[config.mk]
export PLATFORM = ihp-sg13g2
export DESIGN_NAME = contact_bounce_emulator_flat
export DESIGN_NICKNAME = d
export VERILOG_FILES = /design/src/rtl/contact_bounce_emulator_if.sv /design/src/rtl/contact_bounce_emulator.sv /design/src/flat_wrapper.sv
export SDC_FILE = /design/constraint.sdc
export NUM_CORES = 1
export LEC_CHECK = 0
export BUFFER_PORTS_ARGS = -buffer_cell sg13g2_buf_1
export CORE_UTILIZATION = 61
export DETAILED_ROUTE_END_ITERATION = 6
export GPL_TIMING_DRIVEN = 1
export PLACE_DENSITY = 0.79
export SLEW_MARGIN = 20
export SYNTH_ARGS = -nofsm -noshare
export SYNTH_HDL_FRONTEND = slang
export SYNTH_SLANG_ARGS = --single-unit
[constraint.sdc]
create_clock -name clk -period 1.6 [get_ports clk]
set_clock_uncertainty 0.1 [all_clocks]
set_input_delay 0.24 -clock clk [delete_from_list [all_inputs] [get_ports clk]]
set_output_delay 0.24 -clock clk [all_outputs]
set_load 0.02 [all_outputs]
[src/rtl/contact_bounce_emulator_if.sv]
// Request/response bundle between a bounce-emulator client and the emulator.
// Combinational wires only; the master issues start/target_level and receives the emulated contact plus status.
interface contact_bounce_emulator_if;
  logic start;
  logic target_level;
  logic bounce_out;
  logic busy;
  logic done;

  modport master (output start, target_level, input bounce_out, busy, done);
  modport slave  (input start, target_level, output bounce_out, busy, done);
endinterface

[src/rtl/contact_bounce_emulator.sv]
// Contact-bounce stimulus source: target edge, 2*BOUNCE_PAIRS spaced toggles, settle hold, done pulse; start ignored while busy.
// Gaps are MIN_GAP + (lfsr & GAP_MASK) when CONTACT_BOUNCE_EMULATOR_RANDOM_EN is defined, otherwise exactly MIN_GAP.
module contact_bounce_emulator #(
  parameter int unsigned BOUNCE_PAIRS  = 3,
  parameter int unsigned MIN_GAP       = 16,
  parameter logic [15:0] GAP_MASK      = 16'h00FF,
  parameter int unsigned SETTLE_CYCLES = 20000,
  parameter logic [15:0] SEED          = 16'hACE1
) (
  input logic                        clk,
  input logic                        as_reset_n,
  contact_bounce_emulator_if.slave   bus
);

`ifdef CONTACT_BOUNCE_EMULATOR_RANDOM_EN
  localparam bit RANDOM_EN = 1'b1;
`else
  localparam bit RANDOM_EN = 1'b0;
`endif

  typedef enum logic [1:0] {IDLE, BOUNCE, SETTLE} state_t;

  localparam logic [15:0] SEED_NZ      = (SEED == 16'h0000) ? 16'h0001 : SEED;
  localparam logic [15:0] EFF_MASK     = RANDOM_EN ? GAP_MASK : 16'h0000;
  localparam logic [15:0] MIN_GAP_W    = 16'(MIN_GAP);
  localparam logic [8:0]  TOGGLES_INIT = 9'(2 * BOUNCE_PAIRS);
  localparam logic [19:0] SETTLE_W     = 20'(SETTLE_CYCLES);

  state_t      state_q, state_d;
  logic [15:0] lfsr_q, lfsr_d;
  logic [15:0] gap_q, gap_d;
  logic [15:0] gap_val;
  logic [8:0]  toggles_q, toggles_d;
  logic [19:0] settle_q, settle_d;
  logic        bounce_q, bounce_d;
  logic        done_q, done_d;

  // Fibonacci x^16+x^14+x^13+x^11+1; runs in every state, so the gap sequence depends on request timing.
  assign lfsr_d  = {lfsr_q[14:0], lfsr_q[15] ^ lfsr_q[13] ^ lfsr_q[12] ^ lfsr_q[10]};
  assign gap_val = MIN_GAP_W + (lfsr_q & EFF_MASK);

  always_comb begin
    state_d   = state_q;
    bounce_d  = bounce_q;
    done_d    = 1'b0;
    gap_d     = gap_q;
    toggles_d = toggles_q;
    settle_d  = settle_q;
    case (state_q)
      IDLE: begin
        if (bus.start) begin
          if (bus.target_level != bounce_q) begin
            bounce_d  = bus.target_level;
            toggles_d = TOGGLES_INIT;
            if (BOUNCE_PAIRS == 0) begin
              settle_d = SETTLE_W;
              state_d  = SETTLE;
            end else begin
              gap_d   = gap_val;
              state_d = BOUNCE;
            end
          end else begin
            done_d = 1'b1;
          end
        end
      end
      BOUNCE: begin
        // A counter loaded with G expires on the G-th edge after loading.
        if (gap_q == 16'd1) begin
          bounce_d  = ~bounce_q;
          toggles_d = toggles_q - 9'd1;
          if (toggles_q == 9'd1) begin
            settle_d = SETTLE_W;
            state_d  = SETTLE;
          end else begin
            gap_d = gap_val;
          end
        end else begin
          gap_d = gap_q - 16'd1;
        end
      end
      SETTLE: begin
        if (settle_q == 20'd1) begin
          done_d  = 1'b1;
          state_d = IDLE;
        end else begin
          settle_d = settle_q - 20'd1;
        end
      end
      default: state_d = IDLE;
    endcase
  end

  always_ff @(posedge clk or negedge as_reset_n) begin
    if (!as_reset_n) begin
      state_q   <= IDLE;
      lfsr_q    <= SEED_NZ;
      gap_q     <= '0;
      toggles_q <= '0;
      settle_q  <= '0;
      bounce_q  <= 1'b0;
      done_q    <= 1'b0;
    end else begin
      state_q   <= state_d;
      lfsr_q    <= lfsr_d;
      gap_q     <= gap_d;
      toggles_q <= toggles_d;
      settle_q  <= settle_d;
      bounce_q  <= bounce_d;
      done_q    <= done_d;
    end
  end

  assign bus.bounce_out = bounce_q;
  assign bus.busy       = (state_q != IDLE);
  assign bus.done       = done_q;

endmodule

[src/flat_wrapper.sv]
// flat-port wrapper written by rule: the top's interface ports become plain ports
module contact_bounce_emulator_flat 
#(
  parameter int unsigned BOUNCE_PAIRS  = 3,
  parameter int unsigned MIN_GAP       = 16,
  parameter logic [15:0] GAP_MASK      = 16'h00FF,
  parameter int unsigned SETTLE_CYCLES = 20000,
  parameter logic [15:0] SEED          = 16'hACE1
)
  (clk, as_reset_n, bus_start, bus_target_level, bus_bounce_out, bus_busy, bus_done);
  contact_bounce_emulator_if bus_i ();
  input logic clk;
  input logic as_reset_n;
  input wire logic [$bits(bus_i.start)-1:0] bus_start;
  input wire logic [$bits(bus_i.target_level)-1:0] bus_target_level;
  output wire logic [$bits(bus_i.bounce_out)-1:0] bus_bounce_out;
  output wire logic [$bits(bus_i.busy)-1:0] bus_busy;
  output wire logic [$bits(bus_i.done)-1:0] bus_done;
  assign bus_i.start = bus_start;
  assign bus_i.target_level = bus_target_level;
  assign bus_bounce_out = bus_i.bounce_out;
  assign bus_busy = bus_i.busy;
  assign bus_done = bus_i.done;
  contact_bounce_emulator #(.BOUNCE_PAIRS(BOUNCE_PAIRS), .MIN_GAP(MIN_GAP), .GAP_MASK(GAP_MASK), .SETTLE_CYCLES(SETTLE_CYCLES), .SEED(SEED)) u_core (.clk(clk), .as_reset_n(as_reset_n), .bus(bus_i));
endmodule
; Word-level counts from Yosys, hierarchy flattened
; Cells that the tools add are included.
[classes]
n_addsub = 3
n_eq_ne = 13
mux = 27
bitwise_logic = 1
reduce_logical = 8
[op_table]
columns = operator, n
row1 = 16-bit 2-to-1 mux, 4
row2 = 20-bit 2-to-1 mux, 3
row3 = 20-bit case mux with 2 select lines, 1
row4 = 16-bit case mux with 2 select lines, 1
row5 = 9-bit 2-to-1 mux, 3
row6 = 20-bit by 1-bit == test with 1-bit output (second input constant), 1
row7 = 20-bit by 1-bit subtractor with 20-bit output (second input constant), 1
row8 = 9-bit case mux with 2 select lines, 1
row9 = 16-bit by 1-bit == test with 1-bit output (second input constant), 1
row10 = 16-bit by 1-bit subtractor with 16-bit output (second input constant), 1
row11 = 4-bit AND reduction, 3
row12 = 2-bit 2-to-1 mux, 5
row13 = 9-bit by 1-bit == test with 1-bit output (second input constant), 1
row14 = 9-bit by 1-bit subtractor with 9-bit output (second input constant), 1
row15 = 2-bit by 1-bit inequality test with 1-bit output (second input constant), 4
row16 = 1-bit 2-to-1 mux, 6
row17 = 2-bit case mux with 3 select lines, 1
row18 = 2-bit nonzero test, 3
row19 = 5-bit AND reduction, 1
row20 = 2-bit inequality test (second input constant), 2
row21 = 1-bit case mux with 2 select lines, 2
row22 = 3-bit inequality test (second input constant), 1
row23 = 2-bit by 1-bit == test with 1-bit output (second input constant), 1
row24 = 2-bit == test (second input constant), 1
row25 = 3 further kinds, 3
[totals]
reg_bits = 49
inputBits = 4
out_inout_bits = 3
elab_cells = 58

; Depth between registers and ports, before layout
; Gate-level depths: netlist of the first run.
[depth]
depth_word = 4
ltp_mapped = 7
depth_no_buf = 5

; Worst setup path before layout of the first run
; No wires, ideal clock.
[synth_timing]
kind = register to register
startpoint = reg u_core.gap_q[5]
endpoint = reg u_core.toggles_q[5]
setup_ns = 0.118
arrival_time_ns = 1.147
required_ns = 1.382
path_slack_ns = 0.235
path_stages_with_launch = 6
path_buffers = 0
period_less_slack_ns = 1.365
cell_sequence = dfrbpq_1 nor4_2 and4_2 nand3_1 or3_1 mux2_1
[synth_via]
elab_chain_len = 3
[synth_rtl]
columns = item, line_no
row1 = start: declaration, contact_bounce_emulator.sv:31  ; logic [15:0] gap_q, gap_d;
row2 = start signal: assignment, contact_bounce_emulator.sv:106  ; gap_q <= gap_d;
row3 = 16-bit by 1-bit == test with 1-bit output, contact_bounce_emulator.sv:69  ; if (gap_q == 16'd1) begin
row4 = 2-bit by 1-bit inequality test with 1-bit output (no source line), --
row5 = 4-bit AND reduction (no source line), --
row6 = end signal: assignment, contact_bounce_emulator.sv:107  ; toggles_q <= toggles_d;
row7 = end: declaration, contact_bounce_emulator.sv:33  ; logic [8:0] toggles_q, toggles_d;
; Every way passes these cells.
; A chain may end at the register's enable or synchronous reset.

; Final worst setup path of the first run
[layout_timing]
startpoint = reg u_core.settle_q[6]
endpoint = reg u_core.settle_q[0]
[layout_via]
elab_chain_len = 3
[layout_rtl]
columns = item, line_no
row1 = start: declaration, contact_bounce_emulator.sv:34  ; logic [19:0] settle_q, settle_d;
row2 = start signal: assignment, contact_bounce_emulator.sv:108  ; settle_q <= settle_d;
row3 = 20-bit by 1-bit == test with 1-bit output, contact_bounce_emulator.sv:83  ; if (settle_q == 20'd1) begin
row4 = 2-bit inequality test (no source line), --
row5 = 4-bit AND reduction (no source line), --
; Every way passes these cells.

==> impl_metrics.env, run 1 <==
export IMPL_status="complete, no violations"
export IMPL_timing_rr_start="u_core.settle_q[6]"
export IMPL_floorplan_initialDensity_pct=63.3
export IMPL_synthesized_area_fraction_occupied_by_ao_oa_aoi_and_oai_cells_pct=7.54
export IMPL_yosysWarnings=1
export IMPL_antennaDiodeCount=0
export IMPL_number_of_buffers_inserted_by_hold_repair_at_cts=0
export IMPL_fmaxAchievable_mhz=676
export IMPL_grt_pass1_wl_microns=11000
export IMPL_timing_rr_end="u_core.settle_q[0]"
export IMPL_postLayoutCellArea_sq_um=4820
export IMPL_total_leakage_power_uw=0.165
export IMPL_cap_viol_max_count=0
export IMPL_grt_usage_pct=6.76
export IMPL_internal_power_uw=2450
export IMPL_post_synth_and_or_nand_nor_area_fraction_pct=27.3
export IMPL_critical_path_arrival_ns=1.48
export IMPL_dieHeight_microns=121
export IMPL_power_switching_uw=669
export IMPL_power_sequential_fraction_pct=69.4
export IMPL_crit_path_start="u_core.settle_q[6]"
export IMPL_use_metal3_pct=10.6
export IMPL_filler_cell_count=323
export IMPL_num_tap_cells=0
export IMPL_slew_limit_headroom_pct=85.0
export IMPL_ant_nets=0
export IMPL_postLayoutCoreUtil_pct=68.2
export IMPL_route_layer_metal2_wl_microns=3360
export IMPL_gp_congestion=0.447
export IMPL_post_dp_hpwl_microns=4910
export IMPL_area_delta_synth_final_pct=7.66
export IMPL_setup_tns_ns=0
export IMPL_via_density=6.45
export IMPL_clock_root_buffer="buf_4"
export IMPL_floorplan_io_pins=7
export IMPL_rows=22
export IMPL_gr_total_overflow=0
export IMPL_postSynthNetCount=258
export IMPL_syn_avg_cell_area_sq_um=17.6
export IMPL_layout_worst_path_cycle_share_pct=92.4
export IMPL_fp_dieArea_sq_um=14600
export IMPL_yosys_area_top_type="dfrbpq_1"
export IMPL_grt_util_metal2_pct=17.2
export IMPL_max_fanout_violation_count=0
export IMPL_coreArea_sq_um=7070
export IMPL_layout_common_cells="dfrbpq_1 (49), nor2_1 (37), buf_1 (25), o21ai_1 (17), xor2_1 (15)"
export IMPL_endpoint_type_of_the_worst_setup_path="flop"
export IMPL_grt_metal4_usage_pct=0
export IMPL_hold_path_class="input pin to flop"
export IMPL_muxShareOfSynthArea_pct=0.406
export IMPL_cts_tree="built"
export IMPL_nNetsFinal=292
export IMPL_time_the_final_worst_path_needs_with_i_o_delays_and_setup_ns=1.48
export IMPL_num_vias=1889
export IMPL_drt_first_pass_iters=4
export IMPL_number_of_global_route_vias_before_repair=1927
export IMPL_rsz_0062_raised_after_global_routing="false"
export IMPL_setup_worst_path_class="flop to flop"
export IMPL_peakVddDrop_v=0.00472
export IMPL_clock_sink_count=49
export IMPL_clock_power_share_pct=15.8
export IMPL_report_final_slew_viol_count=0
export IMPL_detail_route_wirelength_microns=6450
export IMPL_htree_levels=3
export IMPL_comb_power_share_pct=14.8
export IMPL_share_of_final_layout_standard_cells_stronger_than_drive_strength_1_pct=6.83
export IMPL_port_buffers=6
export IMPL_route_metal4_wl_microns=132
export IMPL_postPlaceCellArea_sq_um=4640
export IMPL_route_detailed_drc=0
export IMPL_required_time_of_the_critical_path_ns=1.60
export IMPL_main_combinational_cell_family_by_area_after_synthesis="simple AND/OR/NAND/NOR gates"
export IMPL_insertion_delay_ns=0.23
export IMPL_clkTransAtPathRegs_ns=0.05
export IMPL_synth_xor_area_share_pct=9.08
export IMPL_detail_route_iter0_violations=129
export IMPL_power_per_cell_area_nw_per_um2=647
export IMPL_synthFlopType="dfrbpq_1"
export IMPL_routed_wl_metal3_microns=2950
export IMPL_setup_viol=0
export IMPL_power_switching_fraction_pct=21.5
export IMPL_die_width_microns=121
export IMPL_tightest_slew_ns=0.376
export IMPL_top_usage_layer="Metal2"
export IMPL_post_synth_top_area_fraction_pct=53.7
export IMPL_timing_reg2reg_worst_path_depth=6
export IMPL_wl_per_cell_microns=22.0
export IMPL_synth_seq_cells=49
export IMPL_netlist_instances=254
export IMPL_syn_area_sq_um=4470
export IMPL_cp_endpoint="u_core.settle_q[0]"
export IMPL_min_delay_start="bus_start"
export IMPL_crit_path_max_fanout=6
export IMPL_synth_area_leaders="dfrbpq_1 (54%), nor2_1 (6.0%), xor2_1 (4.9%)"
export IMPL_yosys_cell_types_count=30
export IMPL_fin_total_pwr_uw=3110
export IMPL_worstSetupStartpointType="flop"
export IMPL_synth_sequential_area_ratio_pct=53.7
export IMPL_hold_viol=0
export IMPL_final_common_cell="dfrbpq_1"
export IMPL_antenna_violations_before_repair=0
export IMPL_cts_inserted_buffers=9
export IMPL_cts_root_to_sink_buffers=2
export IMPL_grt_max_degree=9
export IMPL_worst_r2r_setup_slack_ns=0.12
through the flow:
step | hold WS [ns] | setup WS [ns] | std cells
2_1_floorplan | 0.169 | 0.235 | 254
3_3_place_gp | 0.192 | 0.142 | 276
3_5_place_dp | 0.196 | 0.0704 | 276
4_1_cts | 0.196 | 0.0487 | 292
5_1_grt | 0.205 | 0.00616 | 293
6_report | 0.204 | 0.121 | 293
per-layer routing:
layer | vias to the layer above | part of all wire, %
Metal1 | 999 | -
Metal2 | 864 | 52
Metal3 | 26 | 46
Metal4 | 0 | 2.0
Metal5 | - | 0
worst max-delay path: stages, from the launching register on:
cell and delay, ns:
dfrbpq_1 0.22, or4_1 0.26, nor4_2 0.20, buf_1 0.19, nand3_1 0.15, and3_1 0.13
nor3_1 0.09
power by group through the flow:
stage	clock, uW	sequential [uW]	combinational, uW
floorplan	0	2150	339
global placement	0	2180	443
detailed placement	0	2180	458
CTS	506	2160	460
global route	550	2180	522
finish	491	2160	461
sequential cells by signal (all words and copies together), names as in the netlist:
| signal | count |
|---|---|
| u_core.state_q | 2 |
| u_core.bus.done | 1 |
| u_core.toggles_q | 9 |
| u_core.bus.bounce_out | 1 |
| u_core.gap_q | 16 |
| u_core.settle_q | 20 |
worst min path at each step:
stage	to	slack, ns	depth (start not counted)
after floorplan	u_core.bus.done	0.17	1
after global placement	u_core.gap_q[11]	0.19	2
after detailed placement	u_core.gap_q[11]	0.20	2
after CTS	u_core.bus.done	0.20	4
after global routing	u_core.bus.done	0.21	4
final	u_core.bus.done	0.20	4
cell usage after synthesis (all sizes together) (10+ instances only):
library cell / count
a21oi: 12
dfrbpq: 49
nand2b: 12
nand3: 12
nor2: 37
nor3: 10
nor4: 11
o21ai: 17
xnor2: 13
xor2: 15
what timing repair did:
action,4_1_cts,5_1_grt
resized for setup,0,0
endpoints found under the setup margin,0,16
setup buffers,0,1
final cells by class:
class                      count  area [sq um]  share of cell area, %
clock inverter                 7          38.1                  0.791
inverter                       7          38.1                  0.791
sequential                    49          2400                   49.8
timing repair buffer          30           227                   4.71
multi-input combinational    191          1980                   41.2
clock buffer                   9           131                   2.71
logic make-up after synthesis:
kind of cell,count (synthesis)
AO/OA/AOI/OAI,35
multiplexers,1
AND/OR/NAND/NOR,127
XOR/XNOR,28
flip-flops,49
buffers and inverters,14
No activity file was read; power rests on OpenSTA's default activity.
==> run 2, diff against run 1 <==
Settings changed: REMOVE_ABC_BUFFERS set to 1.
==> impl_metrics.env, run 2 (synthesized netlist as in run 1, its figures left out) <==
export IMPL_number_of_buffers_inserted_by_hold_repair_at_cts=0
export IMPL_dieHeight_microns=121
export IMPL_tightest_slew_ns=0.361
export IMPL_nNetsFinal=296
export IMPL_ant_nets=0
export IMPL_top_usage_layer="Metal2"
export IMPL_insertion_delay_ns=0.24
export IMPL_grt_max_degree=9
export IMPL_peakVddDrop_v=0.00289
export IMPL_setup_worst_path_class="flop to flop"
export IMPL_post_dp_hpwl_microns=4790
export IMPL_port_buffers=6
export IMPL_fp_dieArea_sq_um=14600
export IMPL_grt_metal4_usage_pct=0
export IMPL_status="complete, no violations"
export IMPL_layout_common_cells="dfrbpq_1 (49), nor2_1 (37), buf_1 (29), o21ai_1 (17), xor2_1 (15)"
export IMPL_postLayoutCoreUtil_pct=69.0
export IMPL_number_of_global_route_vias_before_repair=1862
export IMPL_setup_viol=0
export IMPL_postCtsResizedCells=0
export IMPL_htree_levels=3
export IMPL_max_fanout_violation_count=0
export IMPL_final_common_cell="dfrbpq_1"
export IMPL_antenna_violations_before_repair=0
export IMPL_time_the_final_worst_path_needs_with_i_o_delays_and_setup_ns=1.49
export IMPL_rows=22
export IMPL_antennaDiodeCount=0
export IMPL_floorplan_initialDensity_pct=63.3
export IMPL_detail_route_wirelength_microns=6460
export IMPL_hold_viol=0
export IMPL_wl_per_cell_microns=21.8
export IMPL_setup_tns_ns=0
export IMPL_clock_sink_count=49
export IMPL_grt_pass1_wl_microns=10400
export IMPL_worstSetupStartpointType="flop"
export IMPL_slew_limit_headroom_pct=85.6
export IMPL_clkTransAtPathRegs_ns=0.05
export IMPL_share_of_final_layout_standard_cells_stronger_than_drive_strength_1_pct=6.73
export IMPL_cap_viol_max_count=0
export IMPL_die_width_microns=121
export IMPL_floorplan_io_pins=7
export IMPL_fin_total_pwr_uw=3140
export IMPL_critical_path_arrival_ns=1.51
export IMPL_route_metal4_wl_microns=144
export IMPL_endpoint_type_of_the_worst_setup_path="flop"
export IMPL_use_metal3_pct=9.92
export IMPL_worst_r2r_setup_slack_ns=0.11
export IMPL_num_tap_cells=0
export IMPL_drt_first_pass_iters=4
export IMPL_route_layer_metal2_wl_microns=3540
export IMPL_cts_root_to_sink_buffers=2
export IMPL_detail_route_iter0_violations=97
export IMPL_grt_util_metal2_pct=16.2
export IMPL_largest_reg_flops=20
export IMPL_power_per_cell_area_nw_per_um2=643
export IMPL_fmaxAchievable_mhz=669
export IMPL_area_delta_synth_final_pct=8.96
export IMPL_gr_total_overflow=0
export IMPL_via_density=6.43
export IMPL_required_time_of_the_critical_path_ns=1.62
export IMPL_gp_congestion=0.447
export IMPL_coreArea_sq_um=7070
export IMPL_placed_cells=280
export IMPL_cts_inserted_buffers=9
export IMPL_routed_wl_metal3_microns=2780
export IMPL_hold_path_class="input pin to flop"
export IMPL_num_vias=1910
export IMPL_report_final_slew_viol_count=0
export IMPL_rsz_0062_raised_after_global_routing="false"
export IMPL_stdcell_count=297
export IMPL_total_leakage_power_uw=0.165
export IMPL_reg_largest_list="u_core.settle_q: 20 flops, u_core.gap_q: 16 flops, u_core.toggles_q: 9 flops"
export IMPL_layout_worst_path_cycle_share_pct=93.4
export IMPL_grt_usage_pct=6.34
export IMPL_crit_path_max_fanout=6
export IMPL_holdWs_ns=0.181
export IMPL_top_register="u_core.settle_q"
export IMPL_clock_root_buffer="buf_4"
export IMPL_cts_tree="built"
export IMPL_route_detailed_drc=0
-- run 2: cell count changes in the layout (fill, tap and decap cells not counted) --
| cell | delta |
|---|---|
| buf_1 | +4 |
| buf_2 | -2 |
| buf_8 | +2 |
-- run 2: worst max-delay path, cell delays in order (launching register included) --
cell	delay, ns
dfrbpq_1	0.23
nor3_1	0.20
buf_1	0.14
and4_2	0.23
nand3_1	0.16
or3_1	0.18
mux2_1	0.14
-- run 2: repair_timing --
| action | CTS | global route |
|---|---|---|
| setup buffers | 0 | 1 |
| setup endpoints to repair | 0 | 20 |
| hold endpoints to repair | 0 | 0 |
-- run 2: report_power, final --
| part | internal, uW | total [uW] | switching [uW] |
|---|---|---|---|
| Clock | 220 | 496 | 276 |
| Combinational | 231 | 474 | 243 |
| Sequential | 2000 | 2170 | 166 |
| Total | 2450 | 3140 | 685 |
-- run 2: worst paths after layout --
check	end	from	cells after the start
max	u_core.toggles_q[5]	u_core.gap_q[4]	6
min	u_core.bus.done	bus_start	4
max reg2reg	u_core.toggles_q[5]	u_core.gap_q[4]	6
min reg2reg	u_core.gap_q[13]	u_core.gap_q[13]	2
max in group asynchronous	u_core.state_q[0]	as_reset_n	3
min in group asynchronous	u_core.toggles_q[1]	as_reset_n	1
-- run 2: cell type report --
class,count,area [sq um]
clock buffer,9,131
timing repair buffer,34,285
inverter,7,38.1
fill,314,2190
multi-input combinational,191,1980
sequential,49,2400
clock inverter,7,38.1
-- run 2: per-layer routing --
metal	up-vias	share of wire (%)
Metal5	-	0
Metal4	0	2.2
Metal1	1013	-
Metal2	862	55
Metal3	35	43
-- run 2: through the flow --
stage	setup WS, ns	instance area [sq um]
2_1_floorplan	0.0311	4420
3_3_place_gp	0.108	4680
3_5_place_dp	0.0935	4680
4_1_cts	0.0689	4850
5_1_grt	0.0309	4880
6_report	0.105	4880
==> run 3, diff against run 2 <==
Settings changed: ABC_AREA set to 1, PLACE_DENSITY 0.79 to 0.78.
==> impl_metrics.env, run 3 <==
export IMPL_status="complete, no violations"
export IMPL_antenna_violations_before_repair=0
export IMPL_crit_path_max_fanout=8
export IMPL_post_dp_hpwl_microns=5420
export IMPL_gr_total_overflow=0
export IMPL_rows=23
export IMPL_nNetsFinal=389
export IMPL_clock_root_buffer="buf_4"
export IMPL_num_vias=2320
export IMPL_postPlaceCellArea_sq_um=5110
export IMPL_routed_wl_metal3_microns=3090
export IMPL_cts_tree="built"
export IMPL_min_delay_start="bus_start"
export IMPL_postCtsResizedCells=0
export IMPL_top_register="u_core.settle_q"
export IMPL_synth_area_leaders="dfrbpq_1 (48%), nand2_1 (12%), o21ai_1 (9.2%)"
export IMPL_worstSetupStartpointType="flop"
export IMPL_setup_viol=0
export IMPL_cts_inserted_buffers=9
export IMPL_synthFlopType="dfrbpq_1"
export IMPL_grt_pass1_wl_microns=12100
export IMPL_postCtsSetupBuffers=0
export IMPL_fin_total_pwr_uw=3380
export IMPL_yosysWarnings=1
export IMPL_fp_dieArea_sq_um=15800
export IMPL_postLayoutCellArea_sq_um=5270
export IMPL_route_layer_metal2_wl_microns=3770
export IMPL_antennaDiodeCount=0
export IMPL_worst_r2r_setup_slack_ns=0.16
export IMPL_setup_tns_ns=0
export IMPL_power_per_cell_area_nw_per_um2=641
export IMPL_grt_max_degree=9
export IMPL_setup_worst_path_class="flop to flop"
export IMPL_hold_path_end="u_core.bus.done"
export IMPL_dieHeight_microns=126
export IMPL_htree_levels=3
export IMPL_largest_reg_flops=20
export IMPL_floorplan_io_pins=7
export IMPL_time_the_final_worst_path_needs_with_i_o_delays_and_setup_ns=1.44
export IMPL_final_common_cell="nand2_1"
export IMPL_report_final_slew_viol_count=0
export IMPL_filler_cell_count=375
export IMPL_rsz_0062_raised_after_global_routing="false"
export IMPL_max_fanout_violation_count=0
export IMPL_route_metal4_wl_microns=213
export IMPL_route_detailed_drc=0
export IMPL_share_of_final_layout_standard_cells_stronger_than_drive_strength_1_pct=8.21
export IMPL_cap_viol_max_count=0
export IMPL_syn_area_sq_um=5030
export IMPL_hold_depth=3
export IMPL_insertion_delay_ns=0.23
export IMPL_num_tap_cells=0
export IMPL_coreArea_sq_um=7850
export IMPL_total_leakage_power_uw=0.189
export IMPL_syn_avg_cell_area_sq_um=14.1
export IMPL_fmaxAchievable_mhz=694
export IMPL_number_of_buffers_inserted_by_hold_repair_at_cts=0
export IMPL_area_delta_synth_final_pct=4.79
export IMPL_drt_first_pass_iters=4
export IMPL_hold_path_class="input pin to flop"
export IMPL_timing_rr_end="u_core.toggles_q[8]"
export IMPL_detail_route_iter0_violations=153
export IMPL_synth_seq_cells=49
export IMPL_grt_usage_pct=6.59
export IMPL_reg_largest_list="u_core.settle_q: 20 flops, u_core.gap_q: 16 flops, u_core.toggles_q: 9 flops"
export IMPL_slew_limit_headroom_pct=91.0
export IMPL_number_of_global_route_vias_before_repair=2250
export IMPL_hold_viol=0
export IMPL_port_buffers=6
export IMPL_yosys_area_top_type="dfrbpq_1"
export IMPL_netlist_instances=356
export IMPL_critical_path_arrival_ns=1.45
export IMPL_synth_sequential_area_ratio_pct=47.7
export IMPL_gp_congestion=0.443
export IMPL_timing_reg2reg_worst_path_depth=8
export IMPL_via_density=5.95
export IMPL_layout_common_cells="nand2_1 (80), inv_1 (53), o21ai_1 (51), dfrbpq_1 (49), nor2_1 (27)"
export IMPL_layout_worst_path_cycle_share_pct=90.0
export IMPL_die_width_microns=126
export IMPL_peakVddDrop_v=0.00664
export IMPL_wl_per_cell_microns=18.1
export IMPL_cts_root_to_sink_buffers=2
export IMPL_yosys_cell_count_top_type="nand2_1"
export IMPL_tightest_slew_ns=0.226
export IMPL_floorplan_initialDensity_pct=64.2
export IMPL_clock_sink_count=49
export IMPL_clkTransAtPathRegs_ns=0.05
export IMPL_yosys_cell_types_count=25
export IMPL_endpoint_type_of_the_worst_setup_path="flop"
export IMPL_required_time_of_the_critical_path_ns=1.61
export IMPL_most_frequent_cells_after_synthesis="nand2_1 (80), o21ai_1 (51), dfrbpq_1 (49)"
export IMPL_timing_rr_start="u_core.gap_q[0]"
export IMPL_ant_nets=0
export IMPL_detail_route_wirelength_microns=7080
export IMPL_post_synth_top_area_fraction_pct=47.7
[run 3: per-layer routing]
layer	part of all wire (%)	vias up	GRT usage, %
Metal1	-	1249	-
Metal2	53	1018	17.0
Metal3	44	53	10.2
Metal4	3.0	0	0
Metal5	0	-	0
[run 3: metrics by stage]
step	cells	hold WS [ns]	util, %	setup WS, ns
floorplan	347	0.178	-	0.216
global placement	374	0.197	65.1	0.201
detailed placement	374	0.199	65.1	0.176
CTS	390	0.107	67.2	0.156
global route	390	0.109	67.2	0.0341
finish	390	0.114	67.2	0.160
[run 3: where the power goes]
group	switching, uW	total, uW	internal [uW]
registers	152	2200	2050
logic	388	683	294
clock network	272	493	221
[run 3: how the worst max path moves through the flow]
stage / cells past startpoint / startpoint / slack (ns) / end
2_1_floorplan: 6 / u_core.state_q[1] / 0.22 / u_core.settle_q[5]
3_3_place_gp: 8 / u_core.gap_q[0] / 0.20 / u_core.toggles_q[7]
3_5_place_dp: 8 / u_core.gap_q[0] / 0.18 / u_core.toggles_q[8]
4_1_cts: 8 / u_core.gap_q[0] / 0.16 / u_core.toggles_q[8]
5_1_grt: 8 / u_core.gap_q[0] / 0.03 / u_core.toggles_q[8]
6_report: 8 / u_core.gap_q[0] / 0.16 / u_core.toggles_q[8]
[run 3: kinds of logic after synthesis]
kind of cell | count (synthesis) | share of synthesized area, %
AND/OR/NAND/NOR | 166 | 27.5
AO/OA/AOI/OAI | 71 | 13.2
XOR/XNOR | 13 | 3.75
flip-flops | 49 | 47.7
buffers and inverters | 57 | 7.82
[run 3: area by class of cell]
type / count / area [sq um] / area share, %
sequential: 49 / 2400 / 45.5
inverter: 48 / 265 / 5.02
clock buffer: 9 / 131 / 2.48
clock inverter: 7 / 38.1 / 0.722
timing repair buffer: 27 / 201 / 3.82
multi-input combinational: 250 / 2240 / 42.4
[run 3: critical path, cell delays in order, from the launching register on]
cell      delay [ns]
dfrbpq_1        0.20
inv_1           0.09
nor2_1          0.08
nand4_1         0.18
nand2b_1        0.16
a21oi_2         0.18
buf_1           0.19
nand3_1         0.10
nand2_1         0.05
